<file path="config.mk">
export PLATFORM = ihp-sg13g2
export DESIGN_NAME = lcd_score_controller
export DESIGN_NICKNAME = d
export VERILOG_FILES = /design/src/rtl/lcd_score_controller.sv
export SDC_FILE = /design/constraint.sdc
export NUM_CORES = 1
export LEC_CHECK = 0
export ABC_AREA = 1
export CORE_MARGIN = 24
export CORE_UTILIZATION = 57
export DETAILED_ROUTE_END_ITERATION = 8
export DONT_BUFFER_PORTS = 1
export PLACE_DENSITY = 0.9
export SYNTH_ARGS = -nofsm -noshare
export SYNTH_HDL_FRONTEND = slang
export SYNTH_SLANG_ARGS = --single-unit
export TNS_END_PERCENT = 30
</file>
<file path="constraint.sdc">
create_clock -name clk_i -period 1.62 [get_ports clk_i]
set_input_delay 0.162 -clock clk_i [delete_from_list [all_inputs] [get_ports clk_i]]
set_output_delay 0.162 -clock clk_i [all_outputs]
set_load 0.03 [all_outputs]
</file>
<file path="src/rtl/lcd_score_controller.sv">
// Write-only HD44780 sequencer: power-up wait, init commands, then "dd:dd" scores on line 1.
// Optional feature: define LCD_BANNER_EN to write "PONG" to line 2 once, after init.
module lcd_score_controller #(
    parameter int unsigned T_POWER = 375000,
    parameter int unsigned T_SETUP = 2,
    parameter int unsigned T_EN    = 12,
    parameter int unsigned T_HOLD  = 2,
    parameter int unsigned T_CMD   = 1000,
    parameter int unsigned T_CLEAR = 41000
) (
    input  logic       clk_i,
    input  logic       rst_ni,
    input  logic [3:0] score_left_i,
    input  logic [3:0] score_right_i,
    input  logic       update_i,
    output logic       busy_o,
    output logic [7:0] lcd_data_o,
    output logic       lcd_en_o,
    output logic       lcd_rs_o,
    output logic       lcd_rw_o,
    output logic       lcd_on_o
);

    localparam int unsigned MaxT = (T_POWER > T_CLEAR) ? T_POWER : T_CLEAR;
    localparam int unsigned CntW = $clog2(MaxT + 1);

    localparam logic [CntW-1:0] PowerLast = CntW'(T_POWER - 1);
    localparam logic [CntW-1:0] SetupLast = CntW'(T_SETUP - 1);
    localparam logic [CntW-1:0] EnLast    = CntW'(T_EN - 1);
    localparam logic [CntW-1:0] HoldLast  = CntW'(T_HOLD - 1);
    localparam logic [CntW-1:0] CmdLast   = CntW'(T_CMD - 1);
    localparam logic [CntW-1:0] ClearLast = CntW'(T_CLEAR - 1);

    typedef enum logic [2:0] {
        StPwrWait,
        StInit,
`ifdef LCD_BANNER_EN
        StBanner,
`endif
        StRefresh,
        StIdle
    } state_e;

    typedef enum logic [1:0] {PhSetup, PhStrobe, PhHold, PhWait} phase_e;

    state_e          state_q, state_d;
    phase_e          phase_q, phase_d;
    logic [CntW-1:0] cnt_q, cnt_d;
    logic [2:0]      idx_q, idx_d;
    logic            pending_q, pending_d;
    logic [3:0]      left_q, left_d, right_q, right_d;
    logic [7:0]      data_q, data_d;
    logic            rs_q, rs_d, en_q, en_d, on_q, on_d, busy_q, busy_d;
    logic            start_byte;
    logic [8:0]      next_byte;

    function automatic logic [7:0] tens_char(input logic [3:0] s);
        return (s >= 4'd10) ? 8'h31 : 8'h20;
    endfunction

    function automatic logic [7:0] ones_char(input logic [3:0] s);
        return (s >= 4'd10) ? 8'h30 + {4'h0, s - 4'd10} : 8'h30 + {4'h0, s};
    endfunction

    // Returns {rs, data} for byte idx of the given sequence.
    function automatic logic [8:0] seq_byte(input state_e st, input logic [2:0] idx,
                                            input logic [3:0] l, input logic [3:0] r);
        logic [8:0] b;
        b = 9'h000;
        case (st)
            StInit: begin
                case (idx)
                    3'd0:    b = {1'b0, 8'h38};
                    3'd1:    b = {1'b0, 8'h0C};
                    3'd2:    b = {1'b0, 8'h01};
                    default: b = {1'b0, 8'h06};
                endcase
            end
`ifdef LCD_BANNER_EN
            StBanner: begin
                case (idx)
                    3'd0:    b = {1'b0, 8'hC6};
                    3'd1:    b = {1'b1, 8'h50};
                    3'd2:    b = {1'b1, 8'h4F};
                    3'd3:    b = {1'b1, 8'h4E};
                    default: b = {1'b1, 8'h47};
                endcase
            end
`endif
            StRefresh: begin
                case (idx)
                    3'd0:    b = {1'b0, 8'h85};
                    3'd1:    b = {1'b1, tens_char(l)};
                    3'd2:    b = {1'b1, ones_char(l)};
                    3'd3:    b = {1'b1, 8'h3A};
                    3'd4:    b = {1'b1, tens_char(r)};
                    default: b = {1'b1, ones_char(r)};
                endcase
            end
            default: b = 9'h000;
        endcase
        return b;
    endfunction

    function automatic logic [2:0] last_idx(input state_e st);
        case (st)
            StInit:  return 3'd3;
`ifdef LCD_BANNER_EN
            StBanner: return 3'd4;
`endif
            default: return 3'd5;
        endcase
    endfunction

    // Next-state: top-level sequence plus the per-byte SETUP/STROBE/HOLD/WAIT engine.
    always_comb begin
        state_d    = state_q;
        phase_d    = phase_q;
        cnt_d      = cnt_q;
        idx_d      = idx_q;
        pending_d  = pending_q;
        left_d     = left_q;
        right_d    = right_q;
        data_d     = data_q;
        rs_d       = rs_q;
        on_d       = 1'b1;
        start_byte = 1'b0;

        if (update_i && busy_q) begin
            pending_d = 1'b1;
        end

        case (state_q)
            StPwrWait: begin
                if (cnt_q == PowerLast) begin
                    state_d    = StInit;
                    idx_d      = 3'd0;
                    phase_d    = PhSetup;
                    cnt_d      = '0;
                    start_byte = 1'b1;
                end else begin
                    cnt_d = cnt_q + 1'b1;
                end
            end
            StIdle: begin
                if (update_i) begin
                    state_d    = StRefresh;
                    idx_d      = 3'd0;
                    phase_d    = PhSetup;
                    cnt_d      = '0;
                    left_d     = score_left_i;
                    right_d    = score_right_i;
                    start_byte = 1'b1;
                end
            end
            default: begin
                cnt_d = cnt_q + 1'b1;
                case (phase_q)
                    PhSetup: if (cnt_q == SetupLast) begin
                        phase_d = PhStrobe;
                        cnt_d   = '0;
                    end
                    PhStrobe: if (cnt_q == EnLast) begin
                        phase_d = PhHold;
                        cnt_d   = '0;
                    end
                    PhHold: if (cnt_q == HoldLast) begin
                        phase_d = PhWait;
                        cnt_d   = '0;
                    end
                    PhWait: begin
                        // Clear needs the long wait; everything else the short one.
                        if (cnt_q == ((!rs_q && data_q == 8'h01) ? ClearLast : CmdLast)) begin
                            cnt_d   = '0;
                            phase_d = PhSetup;
                            idx_d   = idx_q + 3'd1;
                            start_byte = 1'b1;
                            if (idx_q == last_idx(state_q)) begin
                                idx_d = 3'd0;
                                if (state_q == StInit) begin
`ifdef LCD_BANNER_EN
                                    state_d = StBanner;
`else
                                    state_d = StRefresh;
                                    left_d  = score_left_i;
                                    right_d = score_right_i;
`endif
                                end else if (state_q == StRefresh
                                             && !(pending_q || update_i)) begin
                                    state_d    = StIdle;
                                    phase_d    = PhWait;
                                    start_byte = 1'b0;
                                end else begin
                                    // Banner done, or a collapsed pending refresh.
                                    if (state_q == StRefresh) begin
                                        pending_d = 1'b0;
                                    end
                                    state_d = StRefresh;
                                    left_d  = score_left_i;
                                    right_d = score_right_i;
                                end
                            end
                        end
                    end
                    default: ;
                endcase
            end
        endcase

        next_byte = seq_byte(state_d, idx_d, left_d, right_d);
        if (start_byte) begin
            rs_d   = next_byte[8];
            data_d = next_byte[7:0];
        end
        en_d   = (phase_d == PhStrobe);
        busy_d = (state_d != StIdle);
    end

    // State and registered LCD outputs, synchronous active-low reset.
    always_ff @(posedge clk_i) begin
        if (!rst_ni) begin
            state_q   <= StPwrWait;
            phase_q   <= PhWait;
            cnt_q     <= '0;
            idx_q     <= 3'd0;
            pending_q <= 1'b0;
            left_q    <= 4'd0;
            right_q   <= 4'd0;
            data_q    <= 8'h00;
            rs_q      <= 1'b0;
            en_q      <= 1'b0;
            on_q      <= 1'b0;
            busy_q    <= 1'b1;
        end else begin
            state_q   <= state_d;
            phase_q   <= phase_d;
            cnt_q     <= cnt_d;
            idx_q     <= idx_d;
            pending_q <= pending_d;
            left_q    <= left_d;
            right_q   <= right_d;
            data_q    <= data_d;
            rs_q      <= rs_d;
            en_q      <= en_d;
            on_q      <= on_d;
            busy_q    <= busy_d;
        end
    end

    assign lcd_data_o = data_q;
    assign lcd_rs_o   = rs_q;
    assign lcd_en_o   = en_q;
    assign lcd_rw_o   = 1'b0;
    assign lcd_on_o   = on_q;
    assign busy_o     = busy_q;

endmodule

</file>
==> impl_metrics.toml, run 1 <==
[outcome]
outcome = "finished with violations"
violations = "setup timing"

[floorplan]
rows = 24
fp.dieH_um = 145
io_pins = 24
core_area_um2 = 8750
die-width_um = 145
n_tap_cell = 0
initial_utilization = 0.608
die-area_um2 = 20900

[cts]
root_buffer = "buf_4"
htreeDepth = 3
clockBufferDepth = 2
clock_sinks = 47
clk_pin_slew_ns = 0.05
clkLatencyLatePin_ns = 0.24
tritoncts = "done"
numCtsBuffers = 9

[power_and_ir_drop]
p_leak_nw = 154
p_per_area_nw_per_um2 = 303
total_power_mw = 2.14
ir_drop_uv = 3060

[detailed_routing]
drtAntennaViolNets = 0
drt-wirelength-per-cell_um = 22.3
via_per_inst = 5.93
drc = 0
vias = 3567
drt_first_pass_iters = 5
drtIter0Drc = 410
wl_um = 13400

[timing]
slew_violations = 0
grt_setup_unrepaired = "true"
hold_viol = 0
drv_fanout = 0
max_freq_mhz = 523
fin_worst_skew_ns = 0.00761
finalSetupViolations = 9
fin_ws_ns = -0.291
fin_crit_sh = 1.18
fin_crit_ns = 1.91
fin_setup_tns_ns = -1.59
slew_headroom = 0.900
worstMarginPinSlew_ns = 0.251

[critical_path]
crit_type = "register to register"
crit_path_cell_trace = "inv_2, nand3_1, nor2_2, nand2_2, nor2_2, nand3_1, buf_2, buf_1, o21ai_1, nand2_2, buf_1, buf_1, buf_2, nor2_1, nand3_1, nand3_1, nand2_1, a21oi_2"
path_max_fanout = 3
crit_arrival_ns = 2.03
critPathSlowestCell = "dfrbpq_2"
cp_data_required_time_ns = 1.74
critPathMaxStageDelay_ns = 0.21
startpoint_type = "register"
crit_path_frequent_cell = "nand3_1"
end_kind = "register"

[synthesis]
yosys_warnings = 1
syn_inst = 412
yosysSeqAreaShare = 0.432
synth-seq-cells = 47
syn_area_um2 = 5330
avgSynthCellArea_um2 = 12.9
ys_types = 29
synthFlopType = "dfrbpq_1"

[finish]
drive_gt1_frac = 0.193
nets = 608
stdcell_area_um2 = 7070
area_growth_pct = 32.8
fillers = 321
antenna-diode-count = 0

[placement]
hpwl_um = 8580
placed_area_um2 = 6390
globalplace.congestion = 0.493
port_buffers = 0

[global_routing]
grt_pass1_wl_um = 19800
grt_pass1_vias = 3243
grt_max_degree = 20
grt_overflow = 0
track_usage = 0.0805
antenna_found_initial = 0

[min_path]
hold_path.class = "primary input to register"

[flow_run]
cap_violations = 0
==> registers in the layout (all words and copies together) (netlist names) <==
| register | flops |
|---|---|
| lcd_rs_o | 1 |
| lcd_en_o | 1 |
| lcd_data_o | 7 |
| cnt_q | 19 |
| right_q | 4 |
| left_q | 4 |
| pending_q | 1 |
| idx_q | 3 |
| busy_o | 1 |
| phase_q | 2 |
| lcd_on_o | 1 |
| state_q | 3 |
==> worst max-delay path, delay by kind of cell, from the launching register on <==
kind                   cells  cell delay (ns)
AND/OR/NAND/NOR           10             0.93
buffers and inverters      6             0.47
flip-flops                 1             0.21
AO/OA/AOI/OAI              2             0.17
==> cells by family (layout without fill, tap and decap cells) <==
logic type | after synthesis | after routing | synth area share
AO/OA/AOI/OAI | 55 | 55 | 0.0995
XOR/XNOR | 3 | 3 | 0.00818
buffers and inverters | 58 | 201 | 0.0658
flip-flops | 47 | 47 | 0.432
other | 2 | 49 | 0.00273
AND/OR/NAND/NOR | 247 | 247 | 0.391
==> Yosys cell counts (3+ instances only) <==
cell	count	area, um2
nand2_2	12	131
nor2_2	4	43.5
o21ai_1	21	191
nand2b_1	15	136
xnor2_1	3	43.5
nand2b_2	3	43.5
nor2_1	63	457
a21oi_1	27	245
and2_1	4	36.3
inv_1	52	283
nor3_1	22	200
nor2b_1	4	36.3
nand3_1	21	191
nor4_1	3	32.7
nand3b_1	4	50.8
buf_1	4	29.0
nand2_1	79	573
dfrbpq_1	47	2300
nand4_1	10	109
==> repair_timing <==
| action | in CTS | in global routing |
|---|---|---|
| endpoints found under the hold margin | 1 | 1 |
| endpoints found under the setup margin | 8 | 27 |
| pin swaps | 13 | 36 |
| setup buffers | 23 | 13 |
| hold buffers | 1 | 1 |
| resized for setup | 31 | 38 |
==> routing by layer <==
layer   track usage  share of wire  wire, um
Metal2        0.219           0.50      6660
Metal3        0.112           0.39      5210
Metal4      0.00365           0.12      1570
Metal5            0       0.000074         1
==> stage by stage <==
stage,util,std cells,setup WS (ns),hold slack [ns]
global route,0.808,602,-0.398,0.00301
floorplan,-,459,-0.0324,0.194
detailed placement,0.730,557,-0.188,0.205
CTS,0.786,597,-0.0715,0.00727
finish,0.808,602,-0.291,0.0162
global placement,0.730,557,-0.0770,0.204
==> report_power, final <==
group,internal [mW],switching (mW)
combinational,0.0127,0.0356
clock,0.248,0.283
sequential,1.56,0.00348
total,1.82,0.322
==> final cells by class <==
type	instances	area, um2	area share
Sequential cell	47	2330	0.329
Clock buffer	15	174	0.0246
Tie cell	49	356	0.0503
Multi-Input combinational cell	305	2870	0.405
Timing Repair Buffer	133	1050	0.148
Clock inverter	1	5.44	0.000769
Inverter	52	298	0.0421
==> worst paths after layout <==
path | startpoint | cells past startpoint | slack [ns] | endpoint
hold / removal | rst_ni | 1 | 0.02 | phase_q[1]
setup / recovery | cnt_q[4] | 18 | -0.29 | lcd_data_o[4]
hold reg to reg | pending_q | 3 | 0.36 | pending_q
setup reg to reg | cnt_q[4] | 18 | -0.29 | lcd_data_o[4]
==> layout by cell type, fill, tap and decap left out, types with 19 or more instances in the layout <==
cell type	instances
nor2_2	27
tiehi	47
dfrbpq_1	33
nand3_1	21
nor2_1	40
o21ai_1	21
nand2_1	61
buf_1	124
a21oi_1	23
nand2_2	30
inv_1	47
nor3_1	19
Power figures use the tool's default switching activity.
==> run 2: changes to the inputs <==
- CORE_UTILIZATION: 57 -> 63
- PLACE_DENSITY: 0.9 -> 0.94
- clock period: 1.62 -> 1.97 ns (I/O delays scaled with it)
==> impl_metrics.toml, run 2 (synthesized netlist as in run 1, its figures left out) <==
[detailed_routing]
via_per_inst = 5.81
wl_metal3_um = 4450
drtAntennaViolNets = 0
dr_wl_metal4_um = 451
metal2_length_um = 5150
drt_first_pass_iters = 4
drt-wirelength-per-cell_um = 20.4
drc = 0
drtIter0Drc = 282
vias = 2866
wl_um = 10100

[global_routing]
track_usage = 0.0681
grt_pass1_wl_um = 15500
grt_overflow = 0
grt_pass1_vias = 2687
grt_max_degree = 20
antenna_found_initial = 0

[cts]
htreeDepth = 3
clockBufferDepth = 2
numCtsBuffers = 9
root_buffer = "buf_4"
clkLatencyLatePin_ns = 0.23
clk_pin_slew_ns = 0.04
tritoncts = "done"
clock_sinks = 47

[placement]
place_inst = 471
hpwl_um = 7740
post-place-ws_ns = 0.0568
globalplace.congestion = 0.497
port_buffers = 0

[min_path]
hold_path.class = "primary input to register"

[timing]
holdWs_ns = 0.0442
fin_worst_skew_ns = 0.00474
finalSetupViolations = 0
fin_crit_sh = 0.976
drv_fanout = 0
fin_crit_ns = 1.92
max_freq_mhz = 520
fin_ws_ns = 0.0466
fin_setup_tns_ns = 0
slew_headroom = 0.873
worstMarginPinSlew_ns = 0.319
slew_violations = 0
hold_viol = 0

[finish]
fillers = 361
multi_input_area_um2 = 2730
nets = 505
largest_register_ffs = 19
antenna-diode-count = 0
regMostFlops = "cnt_q"
regArea_um2 = 2310
drive_gt1_frac = 0.122
final_common_cell = "nand2_1"
area_growth_pct = 14.0
stdcell_count = 493
final_cell_mix = "nand2_1, nor2_1, inv_1, tiehi, dfrbpq_1"

[critical_path]
crit_path_cell_trace = "nor2_1, nand2_1, nor2_2, buf_1, o21ai_1, nand3_1, buf_1, nand2_1, nand3_1, nand2_1, nand3_1, buf_4, nand2_1, inv_1, nand3_1, nand3_1, nand2_1, a21oi_1"
end_kind = "register"
critPathSlowestCell = "dfrbpq_1"
cp_top_family = "simple AND/OR/NAND/NOR gates"
path_max_fanout = 5
crit_type = "register to register"
critPathMaxStageDelay_ns = 0.19
crit_arrival_ns = 2.02
cp_data_required_time_ns = 2.07
rrSetupSlack_ns = 0.05
crit_buf_inv = 4
startpoint_type = "register"

[outcome]
outcome = "finished, final reports clean"

[flow_run]
cap_violations = 0

[floorplan]
rows = 23
io_pins = 24
core_area_um2 = 7970
die-width_um = 140
initial_utilization = 0.668
fp.dieH_um = 140
die-area_um2 = 19600
n_tap_cell = 0

[power_and_ir_drop]
p_per_area_nw_per_um2 = 279
ir_drop_uv = 3160
total_power_mw = 1.69
p_leak_nw = 146
## run 2: area by class of cell
type	instances	area share
Sequential cell	47	0.380
Clock buffer	9	0.0215
Tie cell	49	0.0586
Multi-Input combinational cell	305	0.449
Timing Repair Buffer	30	0.0421
Clock inverter	1	0.000896
Inverter	52	0.0472
## run 2: power by group
group          internal [mW]  switching [mW]
clock                  0.170           0.202
combinational        0.00790          0.0250
sequential              1.28         0.00476
total                   1.46           0.232
## run 2: path summary, 6_finish.rpt
check	startpoint	end	depth (start not counted)
worst min register to register	cnt_q[0]	cnt_q[0]	1
worst min-delay path	rst_ni	phase_q[0]	1
worst max-delay path	lcd_data_o[3]	lcd_data_o[3]	18
worst max register to register	lcd_data_o[3]	lcd_data_o[3]	18
## run 2: metal layers
| layer | track usage | share of wire | vias to the layer above |
|---|---|---|---|
| Metal1 | - | - | 1485 |
| Metal2 | 0.169 | 0.51 | 1281 |
| Metal3 | 0.110 | 0.44 | 98 |
| Metal4 | 0 | 0.045 | 2 |
| Metal5 | 0 | 0.0012 | - |
## run 2: metrics by stage
stage          instance area (um2)  utilization
2_1_floorplan                 5670            -
3_3_place_gp                  5740        0.721
3_5_place_dp                  5740        0.721
4_1_cts                       5900        0.740
5_1_grt                       6070        0.762
6_report                      6070        0.762
## run 2: what timing repair did
item                       4_1_cts  5_1_grt
hold endpoints to repair         1        0
setup buffers                    0       11
gates resized for setup          0       23
setup endpoints to repair        0        8
hold buffers                     1        0
